**config.mk**
```make
export PLATFORM = asap7
export DESIGN_NAME = link_ddr_downstream_rx
export DESIGN_NICKNAME = d
export VERILOG_FILES = /design/src/rtl/link_rx_pkg.sv /design/src/rtl/link_rx_fifo.sv /design/src/rtl/link_ddr_downstream_rx.sv
export SDC_FILE = /design/constraint.sdc
export NUM_CORES = 1
export LEC_CHECK = 0
export BUFFER_PORTS_ARGS = -buffer_cell BUFx2_ASAP7_75t_R
export CAP_MARGIN = 15
export CORE_MARGIN = 2
export CORE_UTILIZATION = 50
export CORNER = TC
export CTS_BUF_LIST = BUFx4_ASAP7_75t_R BUFx8_ASAP7_75t_R BUFx16f_ASAP7_75t_R
export DETAILED_ROUTE_END_ITERATION = 16
export PLACE_DENSITY = 0.67
export RECOVER_POWER = 25
export SYNTH_ARGS = -nofsm -noshare
export SYNTH_HDL_FRONTEND = slang
export SYNTH_SLANG_ARGS = --single-unit
```
**constraint.sdc**
```tcl
# times in ps, capacitances in fF
create_clock -name clk -period 710 [get_ports clk]
set_input_delay 106.5 -clock clk [delete_from_list [all_inputs] [get_ports clk]]
set_output_delay 106.5 -clock clk [all_outputs]
set_load 2 [all_outputs]
```
**src/rtl/link_rx_pkg.sv**
```systemverilog
// Shared constants and elaboration helpers for the DDR link receive path.
package link_rx_pkg;

  localparam int DEF_CHANNEL_WIDTH = 8;
  localparam int DEF_NUM_CHANNELS  = 2;
  localparam int DEF_CORE_WIDTH    = 64;
  localparam int DEF_FIFO_DEPTH    = 8;
  localparam int DEF_TOKEN_BATCH   = 4;

  function automatic int beats_of(input int core_w, input int nch, input int chw);
    return core_w / (nch * chw);
  endfunction

  // Extra MSB is the wrap bit that separates full from empty.
  function automatic int ptr_width(input int depth);
    return $clog2(depth) + 1;
  endfunction

  function automatic bit params_ok(input int chw, input int nch, input int core_w,
                                   input int depth, input int batch);
    return (chw > 0) && (nch > 0) && (core_w % (nch * chw) == 0) &&
           (core_w / (nch * chw) >= 2) && (depth >= 2) &&
           ((depth & (depth - 1)) == 0) && (batch > 0) && (depth % batch == 0);
  endfunction

endpackage

```
**src/rtl/link_rx_fifo.sv**
```systemverilog
// Synchronous FIFO with wrap-bit pointers; a push into a full FIFO is taken
// only when a pop happens in the same cycle. Head reads as zero when empty.
module link_rx_fifo
  import link_rx_pkg::*;
#(
  parameter int WIDTH = DEF_CORE_WIDTH,
  parameter int DEPTH = DEF_FIFO_DEPTH
) (
  input  logic             clk,
  input  logic             rst,
  input  logic             push,
  input  logic [WIDTH-1:0] push_data,
  input  logic             pop,
  output logic [WIDTH-1:0] head,
  output logic             full,
  output logic             empty
);

  localparam int PW = ptr_width(DEPTH);
  localparam int AW = PW - 1;

  logic [PW-1:0]    wr_ptr;
  logic [PW-1:0]    rd_ptr;
  logic [WIDTH-1:0] mem [DEPTH];
  logic             do_pop;
  logic             do_push;

  assign empty   = (wr_ptr == rd_ptr);
  assign full    = (wr_ptr[AW] != rd_ptr[AW]) && (wr_ptr[AW-1:0] == rd_ptr[AW-1:0]);
  assign do_pop  = pop && !empty;
  assign do_push = push && (!full || do_pop);

  always_ff @(posedge clk) begin
    if (rst) begin
      wr_ptr <= '0;
      rd_ptr <= '0;
    end else begin
      if (do_push) wr_ptr <= wr_ptr + 1'b1;
      if (do_pop)  rd_ptr <= rd_ptr + 1'b1;
    end
  end

  // At full the write slot equals the head slot; the pop consumes the old value first.
  always_ff @(posedge clk) begin
    if (do_push) mem[wr_ptr[AW-1:0]] <= push_data;
  end

  assign head = empty ? '0 : mem[rd_ptr[AW-1:0]];

endmodule

```
**src/rtl/link_ddr_downstream_rx.sv**
```systemverilog
// DDR link receiver: beat reassembly, receive FIFO, credit token return.
// Optional LINK_RX_STATS_EN adds a saturating count of accepted words.
module link_ddr_downstream_rx
  import link_rx_pkg::*;
#(
  parameter int CHANNEL_WIDTH = DEF_CHANNEL_WIDTH,
  parameter int NUM_CHANNELS  = DEF_NUM_CHANNELS,
  parameter int CORE_WIDTH    = DEF_CORE_WIDTH,
  parameter int FIFO_DEPTH    = DEF_FIFO_DEPTH,
  parameter int TOKEN_BATCH   = DEF_TOKEN_BATCH
) (
  input  logic                                clk,
  input  logic                                rst,
  input  logic [NUM_CHANNELS-1:0]             io_valid_i,
  input  logic [NUM_CHANNELS*CHANNEL_WIDTH-1:0] io_data_i,
  output logic                                core_valid_o,
  output logic [CORE_WIDTH-1:0]               core_data_o,
  input  logic                                core_ready_i,
  output logic                                token_o,
  output logic                                overflow_o,
  output logic                                skew_err_o,
  output logic [15:0]                         rx_count_o
);

  localparam int BEATS = beats_of(CORE_WIDTH, NUM_CHANNELS, CHANNEL_WIDTH);
  localparam int SLICE = CORE_WIDTH / NUM_CHANNELS;
  localparam int BW    = $clog2(BEATS);
  localparam int TW    = (TOKEN_BATCH > 1) ? $clog2(TOKEN_BATCH) : 1;

  generate
    if (!params_ok(CHANNEL_WIDTH, NUM_CHANNELS, CORE_WIDTH, FIFO_DEPTH, TOKEN_BATCH)) begin : g_bad_params
      $error("link_ddr_downstream_rx: inconsistent parameters");
    end
  endgenerate

  logic [BW-1:0]         beat_cnt;
  logic [CORE_WIDTH-1:0] partial;
  logic [CORE_WIDTH-1:0] word_next;
  logic [CORE_WIDTH-1:0] push_word;
  logic                  push_q;
  logic                  all_valid;
  logic                  any_valid;
  logic                  last_beat;
  logic                  fifo_full;
  logic                  fifo_empty;
  logic                  pop;
  logic [TW-1:0]         pop_cnt;

  assign all_valid = &io_valid_i;
  assign any_valid = |io_valid_i;
  assign last_beat = (beat_cnt == BW'(BEATS - 1));

  // Each channel owns a contiguous SLICE of the word, filled low beat first.
  always_comb begin
    word_next = partial;
    for (int c = 0; c < NUM_CHANNELS; c++) begin
      word_next[c*SLICE + int'(beat_cnt)*CHANNEL_WIDTH +: CHANNEL_WIDTH] =
        io_data_i[c*CHANNEL_WIDTH +: CHANNEL_WIDTH];
    end
  end

  always_ff @(posedge clk) begin
    if (rst) begin
      beat_cnt   <= '0;
      partial    <= '0;
      push_word  <= '0;
      push_q     <= 1'b0;
      skew_err_o <= 1'b0;
    end else begin
      push_q <= all_valid && last_beat;
      if (all_valid) begin
        if (last_beat) begin
          beat_cnt  <= '0;
          partial   <= '0;
          push_word <= word_next;
        end else begin
          beat_cnt <= beat_cnt + 1'b1;
          partial  <= word_next;
        end
      end
      if (any_valid && !all_valid) skew_err_o <= 1'b1;
    end
  end

  link_rx_fifo #(
    .WIDTH (CORE_WIDTH),
    .DEPTH (FIFO_DEPTH)
  ) u_fifo (
    .clk       (clk),
    .rst       (rst),
    .push      (push_q),
    .push_data (push_word),
    .pop       (pop),
    .head      (core_data_o),
    .full      (fifo_full),
    .empty     (fifo_empty)
  );

  assign core_valid_o = !fifo_empty;
  assign pop          = core_valid_o && core_ready_i;

  always_ff @(posedge clk) begin
    if (rst) begin
      overflow_o <= 1'b0;
      pop_cnt    <= '0;
      token_o    <= 1'b0;
    end else begin
      if (push_q && fifo_full && !pop) overflow_o <= 1'b1;
      if (pop) begin
        if (pop_cnt == TW'(TOKEN_BATCH - 1)) begin
          pop_cnt <= '0;
          token_o <= ~token_o;
        end else begin
          pop_cnt <= pop_cnt + 1'b1;
        end
      end
    end
  end

`ifdef LINK_RX_STATS_EN
  logic        push_accepted;
  logic [15:0] rx_count;

  assign push_accepted = push_q && (!fifo_full || pop);

  always_ff @(posedge clk) begin
    if (rst) begin
      rx_count <= '0;
    end else if (push_accepted && (rx_count != 16'hFFFF)) begin
      rx_count <= rx_count + 16'd1;
    end
  end

  assign rx_count_o = rx_count;
`else
  assign rx_count_o = '0;
`endif

endmodule
```
# Word level (Yosys, flattened, before mapping)

Memories as Yosys holds them, arrays and structs flattened. A register that Yosys moved wholly into a read port is not among the register bits.
Cells that the tools add are included.

Add/sub/neg operators: 7
Equal/unequal tests: 5
Shift-type cells: 4
Mux-type cells: 10
Bitwise operators: 1
Reductions and logical operators: 17

Operators by type and width:

| operator                                               | number |
|---|---|
| bitwise mux 64 bit                                     | 2 |
| 2-to-1 mux 64 bit                                      | 2 |
| variable shift 8 x 33 -> 64 bit (first input constant) | 2 |
| indexed part select 8 x 33 -> 64 bit                   | 2 |
| negation 5 -> 33 bit                                   | 1 |
| negation 7 -> 33 bit                                   | 1 |
| adder 4 x 1 -> 4 bit (second input constant)           | 2 |
| logical AND 1 bit                                      | 8 |
| adder 6 x 5 -> 7 bit (first input constant)            | 1 |
| 2-to-1 mux 3 bit                                       | 2 |
| adder 2 x 1 -> 2 bit (second input constant)           | 2 |
| == test 2 bit (second input constant)                  | 2 |
| == test 4 bit                                          | 1 |
| logical NOT 1 bit                                      | 4 |
| 2-to-1 mux 2 bit                                       | 2 |
| AND reduction 2 bit                                    | 2 |
| == test 3 bit                                          | 1 |
| AND reduction 3 bit                                    | 1 |
| 2-to-1 mux 1 bit                                       | 2 |
| OR reduction 2 bit                                     | 1 |
| logical OR 1 bit                                       | 1 |
| inequality test 1 bit                                  | 1 |
| NOT 1 bit                                              | 1 |

Register bits: 144
RAM bits: 512
Input bits: 21
Memories kept: 1

Memory list:

| name       | words | bits a word | rd ports | clocked after Yosys merged registers in | write ports | RTL line           | source |
|---|---|---|---|---|---|---|---|
| u_fifo.mem | 8     | 64          | 1        | 1                                       | 1           | link_rx_fifo.sv:24 | `logic [WIDTH-1:0] mem [DEPTH];` |

# Depth between registers and ports, before layout

Gate-level depths: netlist (run 1).

Word-level depth: 8
Depth in mapped cells: 8
Mapped depth without buffers: 5

# Cells and area by module

A second synthesis (run 1) with hierarchy kept.

Cell total of the unflattened synthesis: 3508
Area total of the unflattened synthesis: 441.555 µm²

Modules (own cells, without submodules):

| module                 | instances | cells an instance | area each (µm²) | sequential area each (µm²) |
|---|---|---|---|---|
| link_rx_fifo           | 1         | 2975              | 369.486         | 152.507 |
| link_ddr_downstream_rx | 1         | 533               | 72.069          | 34.992 |

# Least setup slack after synthesis (run 1)

OpenSTA, ideal clock, no wires.

Path kind: register to output
From: reg u_fifo.wr_ptr[2]
To: out core_data_o[62]
Arrival time: 263.7 ps
Data required time: 603.5 ps
Path slack: 339.8 ps
Stages on the path, launching flop included: 7
Cells stage by stage: DFFHQNx1 BUFx6f XNOR2x2 AND4x1 INVx1 BUFx2 OA211x2

Longest elaborated chain between the ends: 2

RTL lines:

| what                   | RTL line                     | source |
|---|---|---|
| from (decl)            | link_rx_fifo.sv:22           | `logic [PW-1:0] wr_ptr;` |
| from (signal assigned) | link_rx_fifo.sv:38           | `if (do_push) wr_ptr <= wr_ptr + 1'b1;` |
| == test 4 bit          | link_rx_fifo.sv:28           | `assign empty = (wr_ptr == rd_ptr);` |
| 2-to-1 mux 64 bit      | link_rx_fifo.sv:48           | `assign head = empty ? '0 : mem[rd_ptr[AW-1:0]];` |
| to (decl)              | link_ddr_downstream_rx.sv:17 | `output logic [CORE_WIDTH-1:0] core_data_o,` |

Every way passes these cells.

# Final worst setup path (run 1)

From: reg u_fifo.wr_ptr[0]
To: out core_data_o[31]

The elaborated chain is that of the path after synthesis.

==> metrics.cfg, run 1 <==
[status]
outcome=complete, but fails checks
violated_checks=max-slew violations

[sta]
max_slew.worst_pin.slew_ps=452.8
shortest_clock_period_the_worst_path_allows_after_layout_ps=654.3
timing.final.max_slew_violations=152
timing.hold.ws_ps=39.74
timing.setup.tns_ps=0
worst_clock_skew_ps=9.657
worst_slew_margin_rel_pct=-41.50
max_fclk_ghz=1.528
post-route-period-util_pct=92.16
timing.final.ws_setup_ps=55.67
hold_violation_count_in_the_final_report=0
rsz0062_at_grt=no
setup_viol=0

[worst_setup_path]
cp_max_fo=35
reg2reg_slack_ps=146
crit_start=u_fifo.wr_ptr[0]
critical_path.reg2reg.startpoint=u_fifo.wr_ptr[0]
cp_cell_sequence=XNOR2x2, AND4x1, INVx2, BUFx2, OA211x2, BUFx2
timing.critical_path.depth=6
crit_path_dat_ps=548
crit-reg2reg-capture=u_fifo.mem[7][28]
critical-path-max-stage-delay_ps=89
timing.critical_path.mode_cell=BUFx2_ASAP7_75t_R
worstPathBufferInverterCount=3
critical_path_required_ps=604
worst_path_dominant_cell_family=buffers and inverters
worst-r2r-cell-count=5
timing.setup.critical_path_class=register to output pin
critical_path.startpoint_type=register
setup.worst_path.end_class=output pin
crit_slowest_cell=BUFx2_ASAP7_75t_R

[place]
gpl.final_weighted_congestion=0.5711
hpwlAfterDp_mm=6.067
pre_cts_ws_ps=207.9
numPortBuffers=88

[synth]
syn_area_per_cell_um2=0.1306
post-synth-top-area-cell=DFFHQNx1_ASAP7_75t_R
async_flop_share_pct=0
yosys_register_bits=643
synthDominantCellAreaShare_pct=42.47
synth_area_leaders=DFFHQNx1_ASAP7_75t_R 42%, AOI21x1_ASAP7_75t_R 12%, AND3x1_ASAP7_75t_R 8.4%, OA211x2_ASAP7_75t_R 6.8%, BUFx2_ASAP7_75t_R 5.6%
mappedNetlistArea_um2=441.5
yosys.cell_count.top_type=DFFHQNx1_ASAP7_75t_R
synth_sequential_area_ratio_pct=42.47
syn-instance-count=3381
ys.warnings.count=1
synth_common_cells=643 x DFFHQNx1_ASAP7_75t_R, 466 x AOI21x1_ASAP7_75t_R, 426 x AND3x1_ASAP7_75t_R, 339 x BUFx2_ASAP7_75t_R, 308 x INVx1_ASAP7_75t_R
synthDistinctLibCells=30
synthFlopType=DFFHQNx1_ASAP7_75t_R

[clock_tree]
resized_after_cts=0
post-cts-setup-buffers=0
clock_tree.root_cell=BUFx8_ASAP7_75t_R
worst_setup_hold_path_clk_slew_ps=20
hold_buffers=0
clock_tree.buffer_depth=3
cts.sinks=643
cts_made_buffers=36
h-tree-depth=2
clock_tree_from_tritoncts=done
clk-insertion-delay-late_ps=97

[final_layout]
syn_to_final_growth_pct=1.133
num_antenna_cells=0
layout.filler_cells=4313
nets=3217
drive_gt1_share_pct=20.45

[hold_path]
hold_path_end=push_word[59]
min_delay_path_depth=2
min-delay-path-class=input pin to register
timing.hold.worst.start=io_data_i[11]

[route]
route.vias.total=30439
drt_first_pass_iters=4
dr.first_iter.drc_count=817
antenna_violating_nets_post_route=0
routed_via_count_divided_by_cell_count=8.707
routed_wire_length_per_instance_um=3.009
drt_drc_violations_left=0
route.final.wire_length_mm=10.52

[floorplanning]
io_pins=105
fp.dieH_um=33.71
floorplan.initialDensity_pct=50.60
die_area_um2=1137
core_area_um2=872.5
die_w_um=33.71
placementRows=109

[grt]
grt_overflow_total=0
first_global_vias=27116
grt_util_all_layers_pct=10.68
grt_max_degree=137
grt_pass1_wl_mm=15.67

[pwr]
peakVddDrop_uv=1920
net-switching-power_uw=434.6
clkPwrFrac_pct=40.6
swShare_pct=21.78
power_density_nw_per_um2=4469
internal_power_mw=1.560
power.share.combinational_pct=3.8
share_seq_of_total_power_pct=55.7
power.static_leakage_nw=461.1

[run]
max_cap_violations=0

==> state kept, by name, summed over array words and instances (netlist names), named ones only <==
signal,flops
token_o,1
skew_err_o,1
pop_cnt,2
partial,48
u_fifo.mem,512
push_word,64
overflow_o,1
u_fifo.wr_ptr,4
beat_cnt,2
push_q,1
u_fifo.rd_ptr,4
==> how the worst max path moves through the flow <==
stage | end | slack, ps
after detailed placement | core_data_o[39] | 208
after global placement | core_data_o[4] | 205
after floorplan | core_data_o[62] | 340
after global routing | core_data_o[31] | 41
final | core_data_o[31] | 56
after CTS | core_data_o[39] | 100
==> kinds of logic after synthesis <==
kind of cell | Yosys count | share of synthesized area (%)
xor gates and xnor gates | 10 | 0.3633
and+or+nand+nor | 1006 | 20.42
buffers and inverters | 692 | 10.19
AOI/OAI and AO/OA | 1029 | 26.55
DFF | 643 | 42.47
other | 1 | 0.009908
==> power groups by stage <==
| stage | registers, mW | logic, mW | clock network (mW) |
|---|---|---|---|
| floorplan | 1.15 | 0.0685 | 0 |
| global placement | 1.15 | 0.0745 | 0 |
| global route | 1.11 | 0.0791 | 0.841 |
| CTS | 1.11 | 0.0756 | 0.812 |
| detailed placement | 1.15 | 0.0755 | 0 |
| finish | 1.11 | 0.0757 | 0.809 |
==> area by class of cell <==
class / count / area, um^2 / share of cell area [%]
Timing Repair Buffer: 146 / 12.66 / 2.835
Clock inverter: 10 / 1.254 / 0.2808
Multi-Input combinational cell: 2045 / 208.7 / 46.74
Tap cell: 273 / 7.961 / 1.783
Tie cell: 16 / 0.6998 / 0.1567
Clock buffer: 55 / 14.14 / 3.168
Sequential cell: 643 / 187.6 / 42.01
Inverter: 308 / 13.52 / 3.027
==> routing by layer <==
layer | up-vias | routed length, um | GRT usage (%)
M1 | 11219 | - | -
M7 | - | 0 | 0
M3 | 1925 | 5147 | 21.73
M5 | 0 | 164 | 1.306
M2 | 17135 | 4086 | 26.54
M4 | 160 | 1120 | 2.092
M6 | 0 | 0 | 0
==> cells in the final DEF (no fill, tap or decap), drive strengths merged <==
master	synthesis	routed
OR3	135	135
XNOR2	5	5
OR4	17	17
AND4	85	85
DFFHQN	643	643
AOI21	466	466
OAI21	3	3
AO21	73	73
TIELO	1	16
AND2	4	4
NOR2	85	85
OAI22	48	48
AND5	2	2
OA21	163	163
BUF	384	201
AO22	16	16
CKINVDC	0	1
OA211	259	259
OR2	1	1
AOI211	1	1
XOR2	5	5
INV	308	317
NAND2	249	249
AND3	426	426
OR5	2	2
==> per-stage QoR <==
step                power [mW]  instances  util [%]  cell area, um^2
finish                   1.995       3496     51.17            446.5
global route             2.029       3496     51.17            446.5
CTS                      2.001       3496     51.25            447.1
detailed placement       1.223       3431     49.48            431.7
global placement         1.222       3430     49.46            431.6
floorplan                1.214       3396         -            442.1
Power figures use the tool's default switching activity.
==> inputs of run 2 (changes only) <==
Settings changed: CELL_PAD_IN_SITES_DETAIL_PLACEMENT set to 1, CELL_PAD_IN_SITES_GLOBAL_PLACEMENT set to 2, CORE_UTILIZATION 50 to 30, PLACE_DENSITY 0.67 to unset, PLACE_DENSITY_LB_ADDON set to 0.25.
==> metrics.cfg, run 2 (same netlist as run 1, synthesis figures left out) <==
[status]
outcome=complete, but fails checks
violated_checks=max-capacitance violations, max-slew violations

[final_layout]
mostFrequentLayoutCell=DFFHQNx1_ASAP7_75t_R
layout_common_cells=640 x DFFHQNx1_ASAP7_75t_R, 466 x AOI21x1_ASAP7_75t_R, 426 x AND3x1_ASAP7_75t_R, 305 x INVx1_ASAP7_75t_R, 259 x OA211x2_ASAP7_75t_R
syn_to_final_growth_pct=2.150
drive_gt1_share_pct=20.77  ; +0.33 points
layout.filler_cells=7635  ; +77%
number_of_flip_flops_in_the_largest_register=512  ; unchanged
num_antenna_cells=0  ; unchanged
stdcell_count=3588  ; +2.6%
nets=3225  ; +0.25%

[hold_path]
timing.hold.worst.start=io_data_i[6]
hold_path_end=push_word[30]
min-delay-path-class=input pin to register
min_delay_path_depth=2  ; unchanged

[route]
route.final.wire_length_mm=12.66  ; +20%
m2Wirelength_mm=5.647  ; +38%
drt_drc_violations_left=0  ; unchanged
routed_via_count_divided_by_cell_count=8.483  ; -2.6%
m3_length_mm=6.136  ; +19%
drt_first_pass_iters=4  ; unchanged
routed_wire_length_per_instance_um=3.528  ; +17%
detailroute.wirelength.m4_um=641  ; -43%
route.vias.total=30437  ; -0.0066%
antenna_violating_nets_post_route=0  ; unchanged
dr.first_iter.drc_count=655  ; -20%

[worst_setup_path]
crit_path_dat_ps=545  ; -2 ps
worst-r2r-cell-count=5  ; unchanged
critical_path_required_ps=604  ; about the same
setup.worst_path.end_class=output pin
worst_path_dominant_cell_family=flip-flops
crit_slowest_cell=DFFHQNx3_ASAP7_75t_R
critical-path-max-stage-delay_ps=122  ; +33 ps
critical_path.startpoint_type=register
worstPathBufferInverterCount=3  ; unchanged
reg2reg_slack_ps=120  ; -27 ps
timing.critical_path.depth=6  ; unchanged
cp_max_fo=69  ; +97%
timing.setup.critical_path_class=register to output pin
crit-reg2reg-capture=u_fifo.mem[3][12]
critical_path.reg2reg.startpoint=u_fifo.wr_ptr[0]
cp_cell_sequence=INVx3, BUFx6f, OA211x2, OR3x1, AND3x1, BUFx2

[floorplanning]
placementRows=141  ; +29%
floorplan.initialDensity_pct=30.29  ; -20 points
core_area_um2=1458  ; +67%
die_w_um=42.36  ; +26%
io_pins=105  ; unchanged
die_area_um2=1794  ; +58%
fp.dieH_um=42.36  ; +26%

[clock_tree]
clock_tree_from_tritoncts=done
worst_setup_hold_path_clk_slew_ps=16  ; -4 ps
h-tree-depth=2  ; unchanged
post-cts-setup-buffers=0  ; unchanged
cts.sinks=643  ; unchanged
clock_tree.root_cell=BUFx8_ASAP7_75t_R
resized_after_cts=0  ; unchanged
cts_made_buffers=39  ; +8.3%
clk-insertion-delay-late_ps=104  ; +7 ps
clock_tree.buffer_depth=3  ; unchanged
hold_buffers=0  ; unchanged

[grt]
first_global_vias=27210  ; +0.35%
grt_max_degree=133  ; -2.9%
grt_util_all_layers_pct=8.137  ; -2.5 points
grt_pass1_wl_mm=17.98  ; +15%
grt_overflow_total=0  ; unchanged

[sta]
max_slew.worst_pin.slew_ps=533.6  ; +80.81 ps
worst_slew_margin_rel_pct=-66.76  ; -25 points
hold_violation_count_in_the_final_report=0  ; unchanged
shortest_clock_period_the_worst_path_allows_after_layout_ps=651.9  ; -2.449 ps
post-route-period-util_pct=91.81  ; -0.34 points
max_fclk_ghz=1.534  ; +0.38%
setup_viol=0  ; unchanged
timing.final.max_slew_violations=286  ; +88%
timing.hold.ws_ps=37.01  ; -2.734 ps
worst_clock_skew_ps=11.39  ; +1.731 ps
rsz0062_at_grt=no
timing.setup.tns_ps=0  ; unchanged

[place]
numPortBuffers=88  ; unchanged
dpl_cells=3516  ; +2.5%
hpwlAfterDp_mm=7.278  ; +20%
gpl.final_weighted_congestion=0.5443  ; -4.7%

[pwr]
power.static_leakage_nw=465.9  ; +1.0%
power_density_nw_per_um2=4521  ; +1.2%
peakVddDrop_uv=1704  ; -11%

[run]
max_cap_violations=2  ; +2

run 2: cell types whose count changed in the layout (fill, tap and decap cells not counted), moves of 3 or more:
cell | before | now
BUFx2_ASAP7_75t_R | 100 | 94
BUFx16f_ASAP7_75t_R | 35 | 38
BUFx10_ASAP7_75t_R | 2 | 5
BUFx8_ASAP7_75t_R | 12 | 8
BUFx3_ASAP7_75t_R | 25 | 29
BUFx6f_ASAP7_75t_R | 19 | 23
INVx3_ASAP7_75t_R | 2 | 10
run 2: area by class of cell:
type | count | area [um^2] | area share, %
Clock buffer | 53 | 14.30 | 3.172
Multi-Input combinational cell | 2045 | 208.8 | 46.29
Clock inverter | 19 | 2.027 | 0.4494
Sequential cell | 643 | 187.6 | 41.59
Tap cell | 353 | 10.29 | 2.283
Tie cell | 16 | 0.6998 | 0.1552
Inverter | 308 | 13.53 | 3.000
Timing Repair Buffer | 151 | 13.76 | 3.052
run 2: where the power goes:
group          leakage (nW)  internal, mW  switching, mW
logic                   304        0.0409         0.0358
clock network          24.1         0.435          0.416
registers               138          1.10         0.0142
total                   466          1.57          0.466
run 2: worst max-delay path by stage:
stage,to,slack [ps]
2_1_floorplan,core_data_o[62],340
3_3_place_gp,core_data_o[45],204
3_5_place_dp,core_data_o[45],200
4_1_cts,core_data_o[45],85
5_1_grt,core_data_o[41],46
6_report,core_data_o[39],58
run 2: stage by stage:
step	total power [mW]	utilization, %	area [um^2]	setup slack [ps]
6_report	2.039	30.94	451.0	58.12
3_3_place_gp	1.225	29.85	435.0	204.5
3_5_place_dp	1.225	29.86	435.2	200.0
5_1_grt	2.084	30.94	451.0	46.45
4_1_cts	2.054	30.98	451.5	84.98
2_1_floorplan	1.214	-	442.1	339.8
run 2: per-layer routing:
| layer | track usage (%) | vias up |
|---|---|---|
| M1 | - | 11239 |
| M2 | 20.10 | 17953 |
| M3 | 16.67 | 1083 |
| M4 | 1.361 | 158 |
| M5 | 1.258 | 4 |
| M6 | 0 | 0 |
| M7 | 0 | - |
==> inputs of run 3 (changes only) <==
Settings changed: CORE_UTILIZATION 30 to 45.
==> metrics.cfg, run 3 (same netlist as run 1, synthesis figures left out) <==
[sta]
worst_clock_skew_ps=10.41  ; -0.9794 ps
shortest_clock_period_the_worst_path_allows_after_layout_ps=684.3  ; +32.47 ps
max_fclk_ghz=1.461  ; -4.7%
rsz0062_at_grt=no
timing.final.max_slew_violations=175  ; -39%
post-route-period-util_pct=96.39  ; +4.6 points
hold_violation_count_in_the_final_report=0  ; unchanged
worst_slew_margin_rel_pct=-20.97  ; +46 points
setup_viol=0  ; unchanged
max_slew.worst_pin.slew_ps=387.1  ; -146.5 ps
timing.setup.tns_ps=0  ; unchanged

[route]
drt_first_pass_iters=5  ; +1
routed_wire_length_per_instance_um=3.247  ; -8.0%
dr.first_iter.drc_count=586  ; -11%
route.final.wire_length_mm=11.39  ; -10%
route.vias.total=30632  ; +0.64%
routed_via_count_divided_by_cell_count=8.732  ; +2.9%
antenna_violating_nets_post_route=0  ; unchanged
drt_drc_violations_left=0  ; unchanged

[floorplanning]
die_w_um=35.32  ; -17%
die_area_um2=1248  ; -30%
floorplan.initialDensity_pct=45.47  ; +15 points
io_pins=105  ; unchanged
core_area_um2=970.8  ; -33%
placementRows=115  ; -18%
fp.dieH_um=35.32  ; -17%

[grt]
grt_max_degree=203  ; +53%
grt_util_all_layers_pct=10.63  ; +2.5 points
grt_pass1_wl_mm=16.76  ; -6.8%
grt_overflow_total=0  ; unchanged
first_global_vias=28353  ; +4.2%

[clock_tree]
cts_made_buffers=36  ; -7.7%
resized_after_cts=0  ; unchanged
hold_buffers=0  ; unchanged
worst_setup_hold_path_clk_slew_ps=19  ; +3 ps
cts.sinks=643  ; unchanged
clk-insertion-delay-late_ps=96  ; -8 ps
clock_tree.root_cell=BUFx8_ASAP7_75t_R
clock_tree_from_tritoncts=done
post-cts-setup-buffers=0  ; unchanged
clock_tree.buffer_depth=3  ; unchanged
h-tree-depth=2  ; unchanged

[status]
violated_checks=max-slew violations
outcome=complete, but fails checks

[place]
hpwlAfterDp_mm=6.498  ; -11%
numPortBuffers=88  ; unchanged
gpl.final_weighted_congestion=0.5476  ; +0.61%
dpl_cells=3441  ; -2.1%

[worst_setup_path]
critical_path.startpoint_type=register
cp_cell_sequence=BUFx24, BUFx24, BUFx24, OA211x2, OR3x1, AND3x1, BUFx2
timing.critical_path.mode_cell=BUFx24_ASAP7_75t_R
crit-reg2reg-capture=u_fifo.mem[4][22]
timing.setup.critical_path_class=register to output pin
worst-r2r-cell-count=5  ; unchanged
critical_path.reg2reg.startpoint=u_fifo.wr_ptr[0]
crit_path_dat_ps=578  ; +32 ps
reg2reg_slack_ps=185  ; +65 ps
critical_path_required_ps=604  ; about the same
crit_slowest_cell=DFFHQNx3_ASAP7_75t_R
critical-path-max-stage-delay_ps=89  ; -33 ps
cp_max_fo=95  ; +38%
setup.worst_path.end_class=output pin

[hold_path]
min-delay-path-class=register to register
timing.hold.worst.start=partial[55]
min_delay_path_depth=1  ; -1
hold_path_end=push_word[55]

[final_layout]
mostFrequentLayoutCell=DFFHQNx1_ASAP7_75t_R
stdcell_count=3508  ; -2.2%
register_area_um2=187.6  ; unchanged
number_of_flip_flops_in_the_largest_register=512  ; unchanged
layout_common_cells=640 x DFFHQNx1_ASAP7_75t_R, 466 x AOI21x1_ASAP7_75t_R, 426 x AND3x1_ASAP7_75t_R, 306 x INVx1_ASAP7_75t_R, 259 x OA211x2_ASAP7_75t_R
layout.filler_cells=6021  ; -21%
nets=3216  ; -0.28%
num_antenna_cells=0  ; unchanged
multi_input_area_um2=208.8  ; about the same
syn_to_final_growth_pct=1.357
drive_gt1_share_pct=20.40  ; -0.37 points

[pwr]
peakVddDrop_uv=1818  ; +6.7%
internal_power_mw=1.545  ; -1.8%
net-switching-power_uw=429.4  ; -7.8%
share_seq_of_total_power_pct=56.3  ; +1.8 points
power_density_nw_per_um2=4413  ; -2.4%
swShare_pct=21.75  ; -1.1 points
power.share.combinational_pct=3.8  ; about the same
clkPwrFrac_pct=39.9  ; -1.8 points
power.static_leakage_nw=465.2  ; -0.15%

[run]
max_cap_violations=0  ; -2

[run 3: changes by cell type in the layout (fill, tap and decap cells not counted), moves of 2 or more]
| cell | delta |
|---|---|
| BUFx8_ASAP7_75t_R | +5 |
| BUFx4_ASAP7_75t_R | -2 |
| BUFx3_ASAP7_75t_R | +2 |
| INVx2_ASAP7_75t_R | -2 |
| BUFx24_ASAP7_75t_R | +5 |
| BUFx2_ASAP7_75t_R | +2 |
| INVx3_ASAP7_75t_R | -3 |
| BUFx6f_ASAP7_75t_R | -14 |
| BUFx16f_ASAP7_75t_R | -4 |
[run 3: worst max-delay path: cells and delay by family, from the launching register on]
family,cells,cell delay [ps]
buffers and inverters,4,168
AND/OR/NAND/NOR,2,53
AO/OA/AOI/OAI,1,66
flip-flops,1,89
[run 3: worst max-delay path by stage]
stage	startpoint	to	slack, ps	cells past startpoint
2_1_floorplan	u_fifo.wr_ptr[2]	core_data_o[62]	340	6
3_3_place_gp	register	core_data_o[39]	216	5
3_5_place_dp	core_ready_i	u_fifo.mem[0][14]	216	5
4_1_cts	u_fifo.wr_ptr[0]	core_data_o[22]	127	6
5_1_grt	register	core_data_o[34]	11	7
6_report	register	core_data_o[34]	26	7
[run 3: cell type report]
class / instances / area share, %
Timing Repair Buffer: 145 / 3.135
Clock inverter: 11 / 0.1727
Clock buffer: 52 / 3.060
Multi-Input combinational cell: 2045 / 46.66
Sequential cell: 643 / 41.92
Inverter: 308 / 3.021
Tap cell: 288 / 1.877
Tie cell: 16 / 0.1564
[run 3: metal layers]
metal	GRT usage (%)	routed length, um	up-vias
M5	0.9886	133	2
M1	-	-	11215
M4	2.196	928	156
M3	22.01	5578	1498
M7	0.1030	12	-
M2	26.18	4739	17759
M6	0	0	2
[run 3: power groups by stage]
stage | Combinational, mW | Clock [mW] | Sequential, mW
2_1_floorplan | 0.0685 | 0 | 1.15
3_3_place_gp | 0.0741 | 0 | 1.15
3_5_place_dp | 0.0754 | 0 | 1.15
4_1_cts | 0.0756 | 0.792 | 1.11
5_1_grt | 0.0795 | 0.820 | 1.11
6_report | 0.0758 | 0.787 | 1.11
[run 3: through the flow]
stage | hold slack (ps) | total power [mW] | setup WS, ps | area [um^2] | utilization (%)
after floorplan | 50.69 | 1.214 | 339.8 | 442.1 | -
after global placement | 52.63 | 1.223 | 216.0 | 431.5 | 44.44
after detailed placement | 52.36 | 1.224 | 216.4 | 431.6 | 44.46
after CTS | 40.06 | 1.982 | 127.3 | 446.1 | 45.95
after global routing | 39.13 | 2.010 | 10.94 | 447.5 | 46.09
final | 45.60 | 1.975 | 25.65 | 447.5 | 46.09
